[config.mk]
export PLATFORM = asap7
export DESIGN_NAME = alkqreg
export DESIGN_NICKNAME = d
export VERILOG_FILES = /design/src/rtl/alkqreg.sv
export SDC_FILE = /design/constraint.sdc
export NUM_CORES = 1
export LEC_CHECK = 0
export ABC_AREA = 1
export ABC_CLOCK_PERIOD_IN_PS = 170
export BUFFER_PORTS_ARGS = -buffer_cell BUFx2_ASAP7_75t_R
export CORE_MARGIN = 1
export CORE_UTILIZATION = 55
export CORNER = BC
export CTS_BUF_LIST = BUFx16f_ASAP7_75t_R
export CTS_CLUSTER_DIAMETER = 15
export CTS_CLUSTER_SIZE = 20
export DETAILED_ROUTE_END_ITERATION = 8
export PLACE_DENSITY = 0.89
export SYNTH_ARGS = -nofsm -noshare
export SYNTH_HDL_FRONTEND = slang
export SYNTH_SLANG_ARGS = --single-unit
[constraint.sdc]
# times in ps, capacitances in fF
create_clock -name clk -period 170 [get_ports clk]
set_input_delay 34 -clock clk [delete_from_list [all_inputs] [get_ports clk]]
set_output_delay 34 -clock clk [all_outputs]
set_load 5 [all_outputs]
[src/rtl/alkqreg.sv]
// Q register, Q shifter and multiply/divide iteration counter for the ALK/DPM datapath.
// Q is built from per-bit cells; the shift-out taps read only registered Q, never q_sin_h.

module alkqreg_qbit (
    input  logic clk,
    input  logic reset_h,
    input  logic load,
    input  logic shl,
    input  logic shr,
    input  logic in_range,
    input  logic d_load,
    input  logic d_lo,
    input  logic d_hi,
    output logic q
);
    always_ff @(posedge clk) begin
        if (reset_h)
            q <= 1'b0;
        else if (load)
            q <= d_load;
        else if (shl && in_range)
            q <= d_lo;
        else if (shr && in_range)
            q <= d_hi;
    end
endmodule

module alkqreg #(
    parameter int WIDTH = 32,
    parameter int CNT_W = 6
) (
    input  logic             clk,
    input  logic             reset_h,
    input  logic             dq_q_load_h,
    input  logic             dq_q_shl_h,
    input  logic             dq_q_shr_h,
    input  logic [1:0]       dl_size_h,
    input  logic [WIDTH-1:0] wbus_in_h,
    input  logic             q_sin_h,
    input  logic             loop_start_h,
    input  logic [CNT_W-1:0] loop_count_h,
    input  logic             loop_step_h,
    output logic [WIDTH-1:0] q_h,
    output logic             q_sout_shl_h,
    output logic             q_sout_shr_h,
    output logic             loopf_h,
    output logic             loop_done_h
);
    logic sz_byte, sz_word, sz_long;
    logic shl_en, shr_en;

    always_comb begin
        sz_byte = (dl_size_h == 2'b00);
        sz_word = (dl_size_h == 2'b01);
        sz_long = dl_size_h[1];
        // both shift bits together is illegal and must leave Q untouched
        shl_en  = dq_q_shl_h && !dq_q_shr_h;
        shr_en  = dq_q_shr_h && !dq_q_shl_h;
    end

    genvar i;
    generate
        for (i = 0; i < WIDTH; i++) begin : g_q
            logic in_range, is_top, d_lo, d_hi;

            always_comb begin
                in_range = sz_long || (sz_word && (i < 16)) || (sz_byte && (i < 8));
                is_top   = (sz_long && (i == WIDTH-1)) || (sz_word && (i == 15)) ||
                           (sz_byte && (i == 7));
            end

            if (i == 0) begin : g_lo0
                assign d_lo = q_sin_h;
            end else begin : g_lon
                assign d_lo = q_h[i-1];
            end

            if (i == WIDTH-1) begin : g_hitop
                assign d_hi = q_sin_h;
            end else begin : g_hin
                assign d_hi = is_top ? q_sin_h : q_h[i+1];
            end

            alkqreg_qbit u_bit (
                .clk      (clk),
                .reset_h  (reset_h),
                .load     (dq_q_load_h),
                .shl      (shl_en),
                .shr      (shr_en),
                .in_range (in_range),
                .d_load   (wbus_in_h[i]),
                .d_lo     (d_lo),
                .d_hi     (d_hi),
                .q        (q_h[i])
            );
        end
    endgenerate

    always_comb begin
        q_sout_shl_h = sz_byte ? q_h[7] : sz_word ? q_h[15] : q_h[WIDTH-1];
        q_sout_shr_h = q_h[0];
    end

    logic [CNT_W-1:0] cnt;

    always_ff @(posedge clk) begin
        if (reset_h) begin
            cnt         <= '0;
            loop_done_h <= 1'b0;
        end else if (loop_start_h) begin
            cnt         <= loop_count_h;
            loop_done_h <= 1'b0;
        end else if (loop_step_h && cnt != '0) begin
            cnt         <= cnt - 1'b1;
            loop_done_h <= (cnt == CNT_W'(1));
        end else begin
            loop_done_h <= 1'b0;
        end
    end

    assign loopf_h = (cnt != '0);
endmodule

# [Yosys cells after proc, flatten, opt, wreduce, memory -nomap -nowiden]
# Cells that the tools add are included.
[totals] inputBits=48 reg_bits=39 output_inout_bits=36 word_cells=160
[op_classes] mux=102 eq_ne=2 n_addsub=1 n_reduce_logical=20 bitwise=1
[op_table] cell="$mux 1" count=100
[op_table] cell="$mux 6" count=2
[op_table] cell="$logic_and 1x1->1" count=9
[op_table] cell="$reduce_bool 3->1" count=3
[op_table] cell="$eq 6x1->1 const B" count=1
[op_table] cell="$reduce_bool 6->1" count=1
[op_table] cell="$sub 6x1->6 const B" count=1
[op_table] cell="$reduce_or 3->1" count=1
[op_table] cell="$eq 2x1->1 const B" count=1
[op_table] cell="$logic_not 1->1" count=2
[op_table] cell="$logic_not 2->1" count=1
[op_table] cell="$logic_or 1x1->1" count=2
[op_table] cell="$reduce_bool 2->1" count=1
[op_table] cell="$not 1->1" count=1

# [Depth between registers and ports, before layout]
# Gate-level depths: netlist of run 1.
[logic_depth] ltp_word=7 depth_mapped=8 mapped_depth_nobuf=7

# [Cells and area by module]
# A second synthesis of run 1 with hierarchy kept.
[hier_totals] hier_cells=499 area_unflattened_um2=49.645
[modules_own_cells] mod="alkqreg_qbit" seq_area_each_um2=0.292 cells_each=12 instances=32 area_per_inst_um2=1.196
[modules_own_cells] mod="alkqreg" seq_area_each_um2=2.041 cells_each=115 instances=1 area_per_inst_um2=11.387

# [Worst setup path after synthesis of run 1]
# Ideal clock, no wire load.
[synth_path] kind="reg2reg" startpoint="register cnt[0]" endpoint="register cnt[1]" path_stages_with_launch=7 synth_period_minus_slack_ps=167.3 path_buffers=0 setup_time_ps=11.1 required_time_ps=158.9 arrival_ps=156.3 path_slack_ps=2.7 cell_sequence="DFFHQNx1 > NAND2x1 > NOR2x1 > NAND2x1 > AOI21x1 > NAND2x1 > AOI21x1"
[synth_via] elab_chain_cells=3 elab_cells_between_ends=6 classes_between="1 x add/sub; 2 x mux; 3 x reduce/logical"
[synth_rtl] element="start: declaration" line_no="104" rtl="logic [CNT_W-1:0] cnt;"
[synth_rtl] element="start signal: assignment" line_no="111" rtl="cnt <= loop_count_h;"
[synth_rtl] element="start signal: assignment" line_no="114" rtl="cnt <= cnt - 1'b1;"
[synth_rtl] element="$reduce_bool 6->1"
[synth_rtl] element="via loopf_h" line_no="46" rtl="output logic loopf_h,"
[synth_rtl] element="$logic_and 1x1->1" line_no="113" rtl="end else if (loop_step_h && cnt != '0) begin"
[synth_rtl] element="$reduce_bool 2->1 (no source line)"
# The timed path passes the listed nets, and every way through them passes these cells. The select of a mux whose other input is x is not followed.
# A chain may end at the register's enable or synchronous reset.

# [Final worst setup path of run 1]
[layout_path] startpoint="register g_q[15].u_bit.q" endpoint="output port q_sout_shl_h"
[layout_via] elab_chain_cells=2
[layout_rtl] element="start: declaration" line_no="14" rtl="output logic q"
[layout_rtl] element="start signal: assignment" line_no="20" rtl="q <= d_load;"
[layout_rtl] element="start signal: assignment" line_no="22" rtl="q <= d_lo;"
[layout_rtl] element="start signal: assignment" line_no="24" rtl="q <= d_hi;"
[layout_rtl] element="$mux 1 (2 in series)" line_no="100" rtl="q_sout_shl_h = sz_byte ? q_h[7] : sz_word ? q_h[15] : q_h[WIDTH-1];"
[layout_rtl] element="end: declaration" line_no="44" rtl="output logic q_sout_shl_h,"
# Every way passes these cells.

==> results of run 1 <==
==> worst register-to-register path, stage delays in order, from the launching register on <==
cell      delay, ps
DFFHQNx1         40
NAND2x1          12
NOR2x1           13
BUFx3            15
BUFx3            14
AOI21x1          10
NAND2x1          21
NOR2x1           16
NOR2x1           10
==> registers in the layout, summed over array words and instances (netlist names) <==
register and count:
g_q.u_bit.q 32, cnt 6, loop_done_h 1
==> through the flow <==
stage,setup WS (ps),std cells
4_1_cts,0.190,542
6_report,1.31,545
3_5_place_dp,1.42,525
2_1_floorplan,2.65,407
3_3_place_gp,3.47,525
5_1_grt,-1.03,545
==> logic make-up (layout without fill, tap and decap cells) <==
logic type	Yosys count	after routing	synth area share
simple gates	106	106	0.215
flops	39	39	0.252
compound gates	155	155	0.377
xor+xnor	3	3	0.0106
buf+inv	104	176	0.145
==> metal layers <==
| metal | GRT usage | up-vias |
|---|---|---|
| M1 | - | 1428 |
| M2 | 0.197 | 1858 |
| M3 | 0.203 | 193 |
| M4 | 0.0296 | 51 |
| M5 | 0.0358 | 0 |
| M6 | 0 | 0 |
| M7 | 0 | - |
==> cell type report <==
class | count | area, sq um | share of cell area
clock inverter | 3 | 0.146 | 0.00270
sequential | 39 | 11.4 | 0.211
multi-input combinational | 264 | 27.3 | 0.505
inverter | 53 | 2.43 | 0.0451
clock buffer | 5 | 1.60 | 0.0297
timing repair buffer | 115 | 9.23 | 0.171
tap | 66 | 1.92 | 0.0357
==> report_power, final <==
group | switching, mW | leakage [nW] | internal [mW]
sequential | 0.0172 | 6.27 | 0.391
clock | 0.148 | 1.70 | 0.272
combinational | 0.282 | 23.2 | 0.175
==> final timing paths <==
kind                                startpoint                     endpoint  slack, ps  cells after the start
setup / recovery  g_q[15].u_bit.q$_SDFFE_PP0P_                 q_sout_shl_h          1                      4
hold reg to reg    g_q[0].u_bit.q$_SDFFE_PP0P_  g_q[0].u_bit.q$_SDFFE_PP0P_         47                      2
hold / removal                    wbus_in_h[0]  g_q[0].u_bit.q$_SDFFE_PP0P_         17                      3
setup reg to reg           cnt[2]$_SDFFE_PP0P_          cnt[5]$_SDFFE_PP0P_         10                      8
==> synthesized netlist by cell type <==
cell type and instances:
AO21x1 33, OA21x2 5, INVx3 2, BUFx6f 5, AOI21x1 73, BUFx3 7
NOR2x1 25, INVx2 1, NOR2x2 3, XOR2x2 3, AND2x2 3, AND3x1 10
AND4x1 1, AO22x1 1, OAI21x1 43, DFFHQNx1 39, BUFx2 39, NAND2x2 2
NAND2x1 60, INVx1 50, NOR3x1 2
==> what timing repair did <==
item                       in CTS  in global routing
setup endpoints to repair       2                  2
resized for setup               4                  1
setup buffers                   9                  3
gates cloned                    0                  0
hold buffers                    0                  0
pin swaps                       3                  3
==> layout by cell type, fill, tap and decap left out, types with 2 or more instances in the layout <==
master    instances
AND2x2            3
AND3x1           10
AO21x1           33
AOI21x1          73
BUFx16f           5
BUFx2            81
BUFx3            28
BUFx6f            6
DFFHQNx1         39
INVx1            49
INVx2             5
INVx3             2
NAND2x1          60
NAND2x2           2
NOR2x1           25
NOR2x2            3
NOR3x1            2
OA21x2            5
OAI21x1          43
XOR2x2            3
==> flow_metrics.py, run 1 <==
metrics = {
    "global_route": {
        "overflow": 0,
        "grt_pass1_wl_um": 1540,
        "grt_pass1_vias": 3559,
        "grt_max_degree": 34,
        "grtUsageTotal": 0.0960,
    },
    "setup_path": {
        "crit_path_start_kind": "register",
        "crit_chain": "INVx2, AO22x1, AO21x1, BUFx3",
        "cp_top_family": "flip-flops",
        "cp_slowest_cell": "DFFHQNx1",
        "cp_data_required_time_ps": 136,
        "worst_ep_arrival_time_ps": 135,
        "path_buf_inv": 2,
        "max_stage_delay_ps": 41,
        "end_kind": "output port",
        "crit_path_max_fanout": 2,
        "path_class": "register to output port",
    },
    "clock_tree": {
        "clockBufferDepth": 2,
        "cts_tree": "done",
        "root_buffer": "BUFx16f",
        "numCtsBuffers": 5,
        "cts.sinks": 39,
        "clk_latency_ps": 32,
        "path_clk_slew_ps": 10,
        "h-tree-depth": 2,
    },
    "floorplan": {
        "coreArea_sq_um": 80.4,
        "rows": 33,
        "io_pins": 84,
        "die_x_um": 11.1,
        "die_h_um": 11.1,
        "die_area_sq_um": 122,
        "start_util": 0.563,
    },
    "placed_design": {
        "hpwl_um": 717,
        "gp_congestion": 0.528,
        "dpl_cell_area_sq_um": 51.1,
        "port_buffers": 83,
    },
    "timing": {
        "maxSlewViolCount": 0,
        "tightestPinTransition_ps": 86.2,
        "tns_ps": 0,
        "period_share": 0.992,
        "period_minus_slack_ps": 169,
        "relSlewSlack": 0.731,
        "fin_worst_skew_ps": 2.24,
        "setup_viol": 0,
        "rsz0062_at_grt": "true",
        "fmax_mhz": 5930,
        "whs_ps": 17.5,
        "hold_violations": 0,
    },
    "detailed_routing": {
        "routed_via_density": 6.48,
        "ant_nets": 0,
        "routed.top_layer": "M5",
        "wl_per_cell_um": 1.72,
        "drtIter0Drc": 44,
        "drc": 0,
        "wl_m4_um": 80,
        "m2_length_um": 316,
        "wl_um": 939,
        "drtPass1Iterations": 3,
        "via_count": 3530,
        "wl_m3_um": 490,
    },
    "finish": {
        "fillCellCount": 440,
        "final_util": 0.672,
        "antenna_cells": 0,
        "nNetsFinal": 526,
        "areaGrowthSynthToFinish_pct": 19.4,
        "stdcell_area_sq_um": 54.0,
        "layout-drive-gt1-share": 0.299,
    },
    "run_status": {
        "status": "finished clean",
    },
    "pwr": {
        "irDropWorstVdd_v": 0.00977,
        "p_leak_nw": 31.2,
        "total_power_mw": 1.29,
        "p_per_area_mw_per_mm2": 23800,
    },
    "yosys": {
        "synth_area_sq_um": 45.2,
        "synth_top_area_cell": "DFFHQNx1",
        "syn_avg_cell_area_sq_um": 0.111,
        "synthCells": 407,
        "yosys-top-cells-area": "DFFHQNx1, AOI21x1, NAND2x1, OAI21x1, AO21x1",
        "ys_warn_count": 1,
        "ys_seq_area_frac": 0.252,
        "synthesis.nets": 455,
        "ys_seq_elements": 39,
        "yosys.area.top_type_share": 0.252,
        "ys_types": 21,
    },
    "worst_hold_path": {
        "hp-class": "primary input to register",
    },
    "flow_run": {
        "maxCapViolations": 0,
    },
}
Note: power is estimated with default switching activity, not from simulation.
==> inputs of run 2 (changes only) <==
- CTS_BUF_LIST: BUFx16f_ASAP7_75t_R -> BUFx2_ASAP7_75t_R BUFx4_ASAP7_75t_R BUFx8_ASAP7_75t_R
- SETUP_SLACK_MARGIN: default -> 20.0
==> run 2 against run 1 <==
Against the previous run: the flow now finishes with violations (setup timing); fmax decreased by 7.5%; global-route usage barely moved; clock power fell by 57%; clock skew grew 1.2 ps; worst setup slack worse by 14 ps; non-clock buffer count increased by 62; die area stayed put; clock-buffer cell count up 1.
==> flow_metrics.py, run 2 (synthesized netlist as in run 1, its figures left out) <==
metrics = {
    "detailed_routing": {
        "drtPass1Iterations": 2,
        "via_count": 3906,
        "wl_um": 1070,
        "wl_per_cell_um": 1.76,
        "routed_via_density": 6.43,
        "drtIter0Drc": 54,
        "drc": 0,
        "ant_nets": 0,
    },
    "run_status": {
        "violations": "setup timing",
        "status": "finished with violations",
    },
    "finish": {
        "fillCellCount": 394,
        "stdcell_area_sq_um": 61.2,
        "layout-drive-gt1-share": 0.458,
        "layout_common_cells": "BUFx3, AOI21x1, NAND2x1, BUFx2, OAI21x1",
        "areaGrowthSynthToFinish_pct": 35.3,
        "largest_register": "g_q.u_bit.q",
        "top_regs": "g_q.u_bit.q x32, cnt x6, loop_done_h x1",
        "fin_cells": 607,
        "multi_input_area_sq_um": 27.9,
        "antenna_cells": 0,
        "nNetsFinal": 588,
        "largest_register_ff_count": 32,
        "final_common_cell": "BUFx3",
        "seq_area_sq_um": 11.4,
    },
    "setup_path": {
        "cp_slowest_cell": "DFFHQNx1",
        "path_buf_inv": 2,
        "end_kind": "output port",
        "worst_ep_arrival_time_ps": 148,
        "crit_path_max_fanout": 2,
        "max_stage_delay_ps": 46,
        "crit_chain": "INVx2, AO22x2, AO21x1, BUFx3",
        "cp_data_required_time_ps": 136,
        "cp_top_family": "flip-flops",
        "path_class": "register to output port",
        "crit_path_start_kind": "register",
    },
    "clock_tree": {
        "path_clk_slew_ps": 30,
        "h-tree-depth": 2,
        "root_buffer": "BUFx2",
        "cts_tree": "done",
        "clockBufferDepth": 2,
        "cts.sinks": 39,
        "clk_latency_ps": 40,
        "numCtsBuffers": 5,
    },
    "timing": {
        "maxSlewViolCount": 0,
        "relSlewSlack": 0.799,
        "whs_ps": 5.51,
        "fmax_mhz": 5480,
        "setup_viol": 2,
        "period_share": 1.07,
        "period_minus_slack_ps": 182,
        "hold_violations": 0,
        "fin_worst_skew_ps": 3.46,
        "rsz0062_at_grt": "true",
        "tns_ps": -21.8,
        "worst_slack_ps": -12.3,
        "tightestPinTransition_ps": 64.3,
    },
    "flow_run": {
        "maxCapViolations": 0,
    },
    "pwr": {
        "pwr-share-seq": 0.349,
        "swShare": 0.395,
        "irDropWorstVdd_v": 0.00465,
        "p_per_area_mw_per_mm2": 19100,
        "switching_power_mw": 0.463,
        "p_leak_nw": 38.6,
        "comb_power_share": 0.498,
        "p_int_mw": 0.709,
        "power_frac_clock": 0.153,
    },
    "global_route": {
        "grtUsageTotal": 0.0960,
        "overflow": 0,
        "grt_max_degree": 33,
        "grt_pass1_vias": 3557,
        "grt_pass1_wl_um": 1560,
    },
    "placed_design": {
        "hpwl_um": 724,
        "dpl_cell_area_sq_um": 51.9,
        "gp_congestion": 0.535,
        "port_buffers": 83,
        "placed_cells": 526,
    },
    "worst_hold_path": {
        "hp-class": "primary input to register",
    },
    "floorplan": {
        "start_util": 0.563,
        "die_h_um": 11.1,
        "rows": 33,
        "io_pins": 84,
        "coreArea_sq_um": 80.4,
        "die_x_um": 11.1,
        "die_area_sq_um": 122,
    },
}
run 2: area by class of cell:
class / count / area share
multi-input combinational: 264 / 0.455
timing repair buffer: 177 / 0.270
sequential: 39 / 0.186
inverter: 53 / 0.0477
tap: 66 / 0.0315
clock buffer: 6 / 0.00715
clock inverter: 2 / 0.00238
run 2: power groups by stage:
stage / sequential (mW) / clock [mW] / combinational [mW]
2_1_floorplan: 0.416 / 0 / 0.368
3_3_place_gp: 0.418 / 0 / 0.435
3_5_place_dp: 0.418 / 0 / 0.440
4_1_cts: 0.408 / 0.180 / 0.499
5_1_grt: 0.410 / 0.191 / 0.604
6_report: 0.409 / 0.180 / 0.583
run 2: what timing repair did:
item	in CTS	in global routing
setup endpoints to repair	40	34
pin swaps	4	6
endpoints found under the hold margin	0	0
cloned	0	0
resized for setup	75	33
hold buffers	0	0
setup buffers	25	48
run 2: layer usage:
metal	global-route usage	up-vias	routed length [um]
M1	-	1552	-
M2	0.205	2042	357
M3	0.201	258	556
M7	0	-	0
M4	0.0299	54	111
M6	0	0	0
M5	0.0297	0	43
run 2: final timing paths:
kind / cells past startpoint / from / endpoint / slack (ps)
setup reg to reg: 8 / cnt[1]$_SDFFE_PP0P_ / cnt[5]$_SDFFE_PP0P_ / 17
hold / removal: 3 / wbus_in_h[19] / g_q[19].u_bit.q$_SDFFE_PP0P_ / 6
hold reg to reg: 2 / g_q[5].u_bit.q$_SDFFE_PP0P_ / g_q[5].u_bit.q$_SDFFE_PP0P_ / 50
setup / recovery: 4 / g_q[7].u_bit.q$_SDFFE_PP0P_ / q_sout_shl_h / -12
run 2: stage by stage:
stage,total power [mW],setup WS (ps),utilization
final,1.17,-12.3,0.762
after global routing,1.20,-18.2,0.762
after CTS,1.09,-12.3,0.696
after detailed placement,0.859,-3.23,0.645
after global placement,0.853,-2.08,0.645
after floorplan,0.784,19.6,-
run 2: worst register-to-register path: stages (launching register included):
cell	delay [ps]
DFFHQNx2	50
BUFx3	17
BUFx6f	13
AND2x4	16
NAND2x2	11
OAI21x1	9
NAND2x1	11
NOR2x1	9
NOR2x1	9
==> inputs of run 3 (changes only) <==
- PLACE_DENSITY: 0.89 -> 0.79
==> run 3 against run 2 <==
Against the previous run: the run still ends with setup timing unresolved; cell area is 1.7% lower; combinational power down 3%; sequential power about the same; utilization is 1.3 points lower; cell count decreased by 2.5%; via count fell by 3.0%; clock-buffer cell count grew 2; fmax grew 0.66%; critical endpoint is now loopf_h.
==> flow_metrics.py, run 3 (synthesized netlist as in run 1, its figures left out) <==
metrics = {
    "run_status": {
        "status": "finished with violations",
        "violations": "setup timing",
    },
    "finish": {
        "largest_register": "g_q.u_bit.q",
        "layout_common_cells": "BUFx3, AOI21x1, NAND2x1",
        "nNetsFinal": 573,
        "fin_cells": 592,
        "top_regs": "g_q.u_bit.q x32, cnt x6, loop_done_h x1",
        "areaGrowthSynthToFinish_pct": 33.0,
        "layout-drive-gt1-share": 0.443,
        "final_util": 0.748,
        "final_common_cell": "BUFx3",
        "largest_register_ff_count": 32,
        "antenna_cells": 0,
        "fillCellCount": 412,
    },
    "floorplan": {
        "start_util": 0.563,
        "rows": 33,
        "die_h_um": 11.1,
        "die_x_um": 11.1,
        "die_area_sq_um": 122,
        "coreArea_sq_um": 80.4,
        "io_pins": 84,
    },
    "pwr": {
        "p_leak_nw": 37.5,
        "irDropWorstVdd_v": 0.00520,
        "total_power_mw": 1.19,
        "power_frac_clock": 0.182,
        "p_int_mw": 0.742,
        "comb_power_share": 0.475,
        "switching_power_mw": 0.448,
        "p_per_area_mw_per_mm2": 19800,
        "pwr-share-seq": 0.343,
        "swShare": 0.377,
    },
    "clock_tree": {
        "clockBufferDepth": 2,
        "path_clk_slew_ps": 28,
        "cts_hold_buf": 0,
        "root_buffer": "BUFx2",
        "clk_latency_ps": 39,
        "cts_tree": "done",
        "numCtsBuffers": 5,
        "cts.sinks": 39,
        "h-tree-depth": 2,
    },
    "setup_path": {
        "crit_chain": "NAND2x1, NOR2x2, NAND2x2, BUFx6f",
        "worst_ep_arrival_time_ps": 147,
        "cp_data_required_time_ps": 136,
        "cp_top_family": "simple AND/OR/NAND/NOR gates",
        "crit_path_start_kind": "register",
        "end_kind": "output port",
        "path_class": "register to output port",
        "cp_slowest_cell": "DFFHQNx1",
        "max_stage_delay_ps": 45,
        "crit_path_max_fanout": 2,
        "path_buf_inv": 1,
    },
    "detailed_routing": {
        "drtIter0Drc": 83,
        "wl_um": 943,
        "wl_per_cell_um": 1.59,
        "via_count": 3789,
        "ant_nets": 0,
        "routed_via_density": 6.40,
        "drtPass1Iterations": 3,
        "drc": 0,
    },
    "flow_run": {
        "maxCapViolations": 0,
    },
    "global_route": {
        "grt_pass1_vias": 3539,
        "overflow": 0,
        "grt_pass1_wl_um": 1500,
        "grt_max_degree": 34,
        "grtUsageTotal": 0.0920,
    },
    "timing": {
        "setup_viol": 2,
        "maxSlewViolCount": 0,
        "fmax_mhz": 5520,
        "period_share": 1.07,
        "tightestPinTransition_ps": 66.3,
        "relSlewSlack": 0.793,
        "rsz0062_at_grt": "true",
        "fin_worst_skew_ps": 2.97,
        "worst_slack_ps": -11.1,
        "period_minus_slack_ps": 181,
        "hold_violations": 0,
    },
    "placed_design": {
        "hpwl_um": 680,
        "gp_congestion": 0.532,
        "port_buffers": 83,
        "placed_cells": 527,
    },
    "worst_hold_path": {
        "hp-class": "primary input to register",
    },
}
[run 3: metal layers]
layer  share of wire  wire [um]  global-route usage  up-vias
M6                 0          0                   0        0
M3              0.50        467               0.188      214
M4              0.11        100              0.0352       51
M7                 0          0                   0        -
M2              0.35        332               0.196     2003
M1                 -          -                   -     1521
M5             0.045         42              0.0290        0
[run 3: worst paths after layout]
check,endpoint,startpoint,slack (ps),cells past startpoint
max,loopf_h,cnt[2]$_SDFFE_PP0P_,-11,4
min,g_q[0].u_bit.q$_SDFFE_PP0P_,wbus_in_h[0],6,3
max reg2reg,cnt[3]$_SDFFE_PP0P_,cnt[2]$_SDFFE_PP0P_,15,7
min reg2reg,g_q[1].u_bit.q$_SDFFE_PP0P_,g_q[1].u_bit.q$_SDFFE_PP0P_,49,2
[run 3: repair_timing]
item                                    4_1_cts  5_1_grt
setup buffers                                20       37
pin swaps                                     6       11
hold endpoints to repair                      0        0
gates resized for setup                      68       35
endpoints found under the setup margin       35       39
[run 3: power groups by stage]
| stage | sequential (mW) | clock [mW] | combinational [mW] |
|---|---|---|---|
| floorplan | 0.416 | 0 | 0.368 |
| global placement | 0.416 | 0 | 0.439 |
| detailed placement | 0.417 | 0 | 0.443 |
| CTS | 0.408 | 0.219 | 0.494 |
| global route | 0.410 | 0.226 | 0.586 |
| finish | 0.408 | 0.216 | 0.565 |
[run 3: area by class of cell]
type | count | area (sq um) | area share
clock buffers | 8 | 0.787 | 0.0131
inverters | 53 | 2.96 | 0.0492
repair buffers | 162 | 15.1 | 0.252
well taps | 66 | 1.92 | 0.0320
flip-flops and latches | 39 | 11.4 | 0.189
multi-input cells | 264 | 27.9 | 0.465
[run 3: through the flow]
stage	hold WS, ps	cell area (sq um)	setup slack, ps	TNS, ps
2_1_floorplan	38.2	45.7	19.6	0
3_3_place_gp	45.1	52.1	2.68	0
3_5_place_dp	45.5	52.1	0.740	0
4_1_cts	6.18	55.9	-10.3	-19.1
5_1_grt	5.33	60.1	-16.0	-32.9
6_report	6.21	60.1	-11.1	-21.6
[run 3: worst register-to-register path: stages, from the launching register on]
cell and delay (ps):
DFFHQNx1 45, NAND2x1 20, BUFx3 17, BUFx6f 14, NOR3x2 10, OAI21x1 21, NOR2x1 14, NOR2x1 9
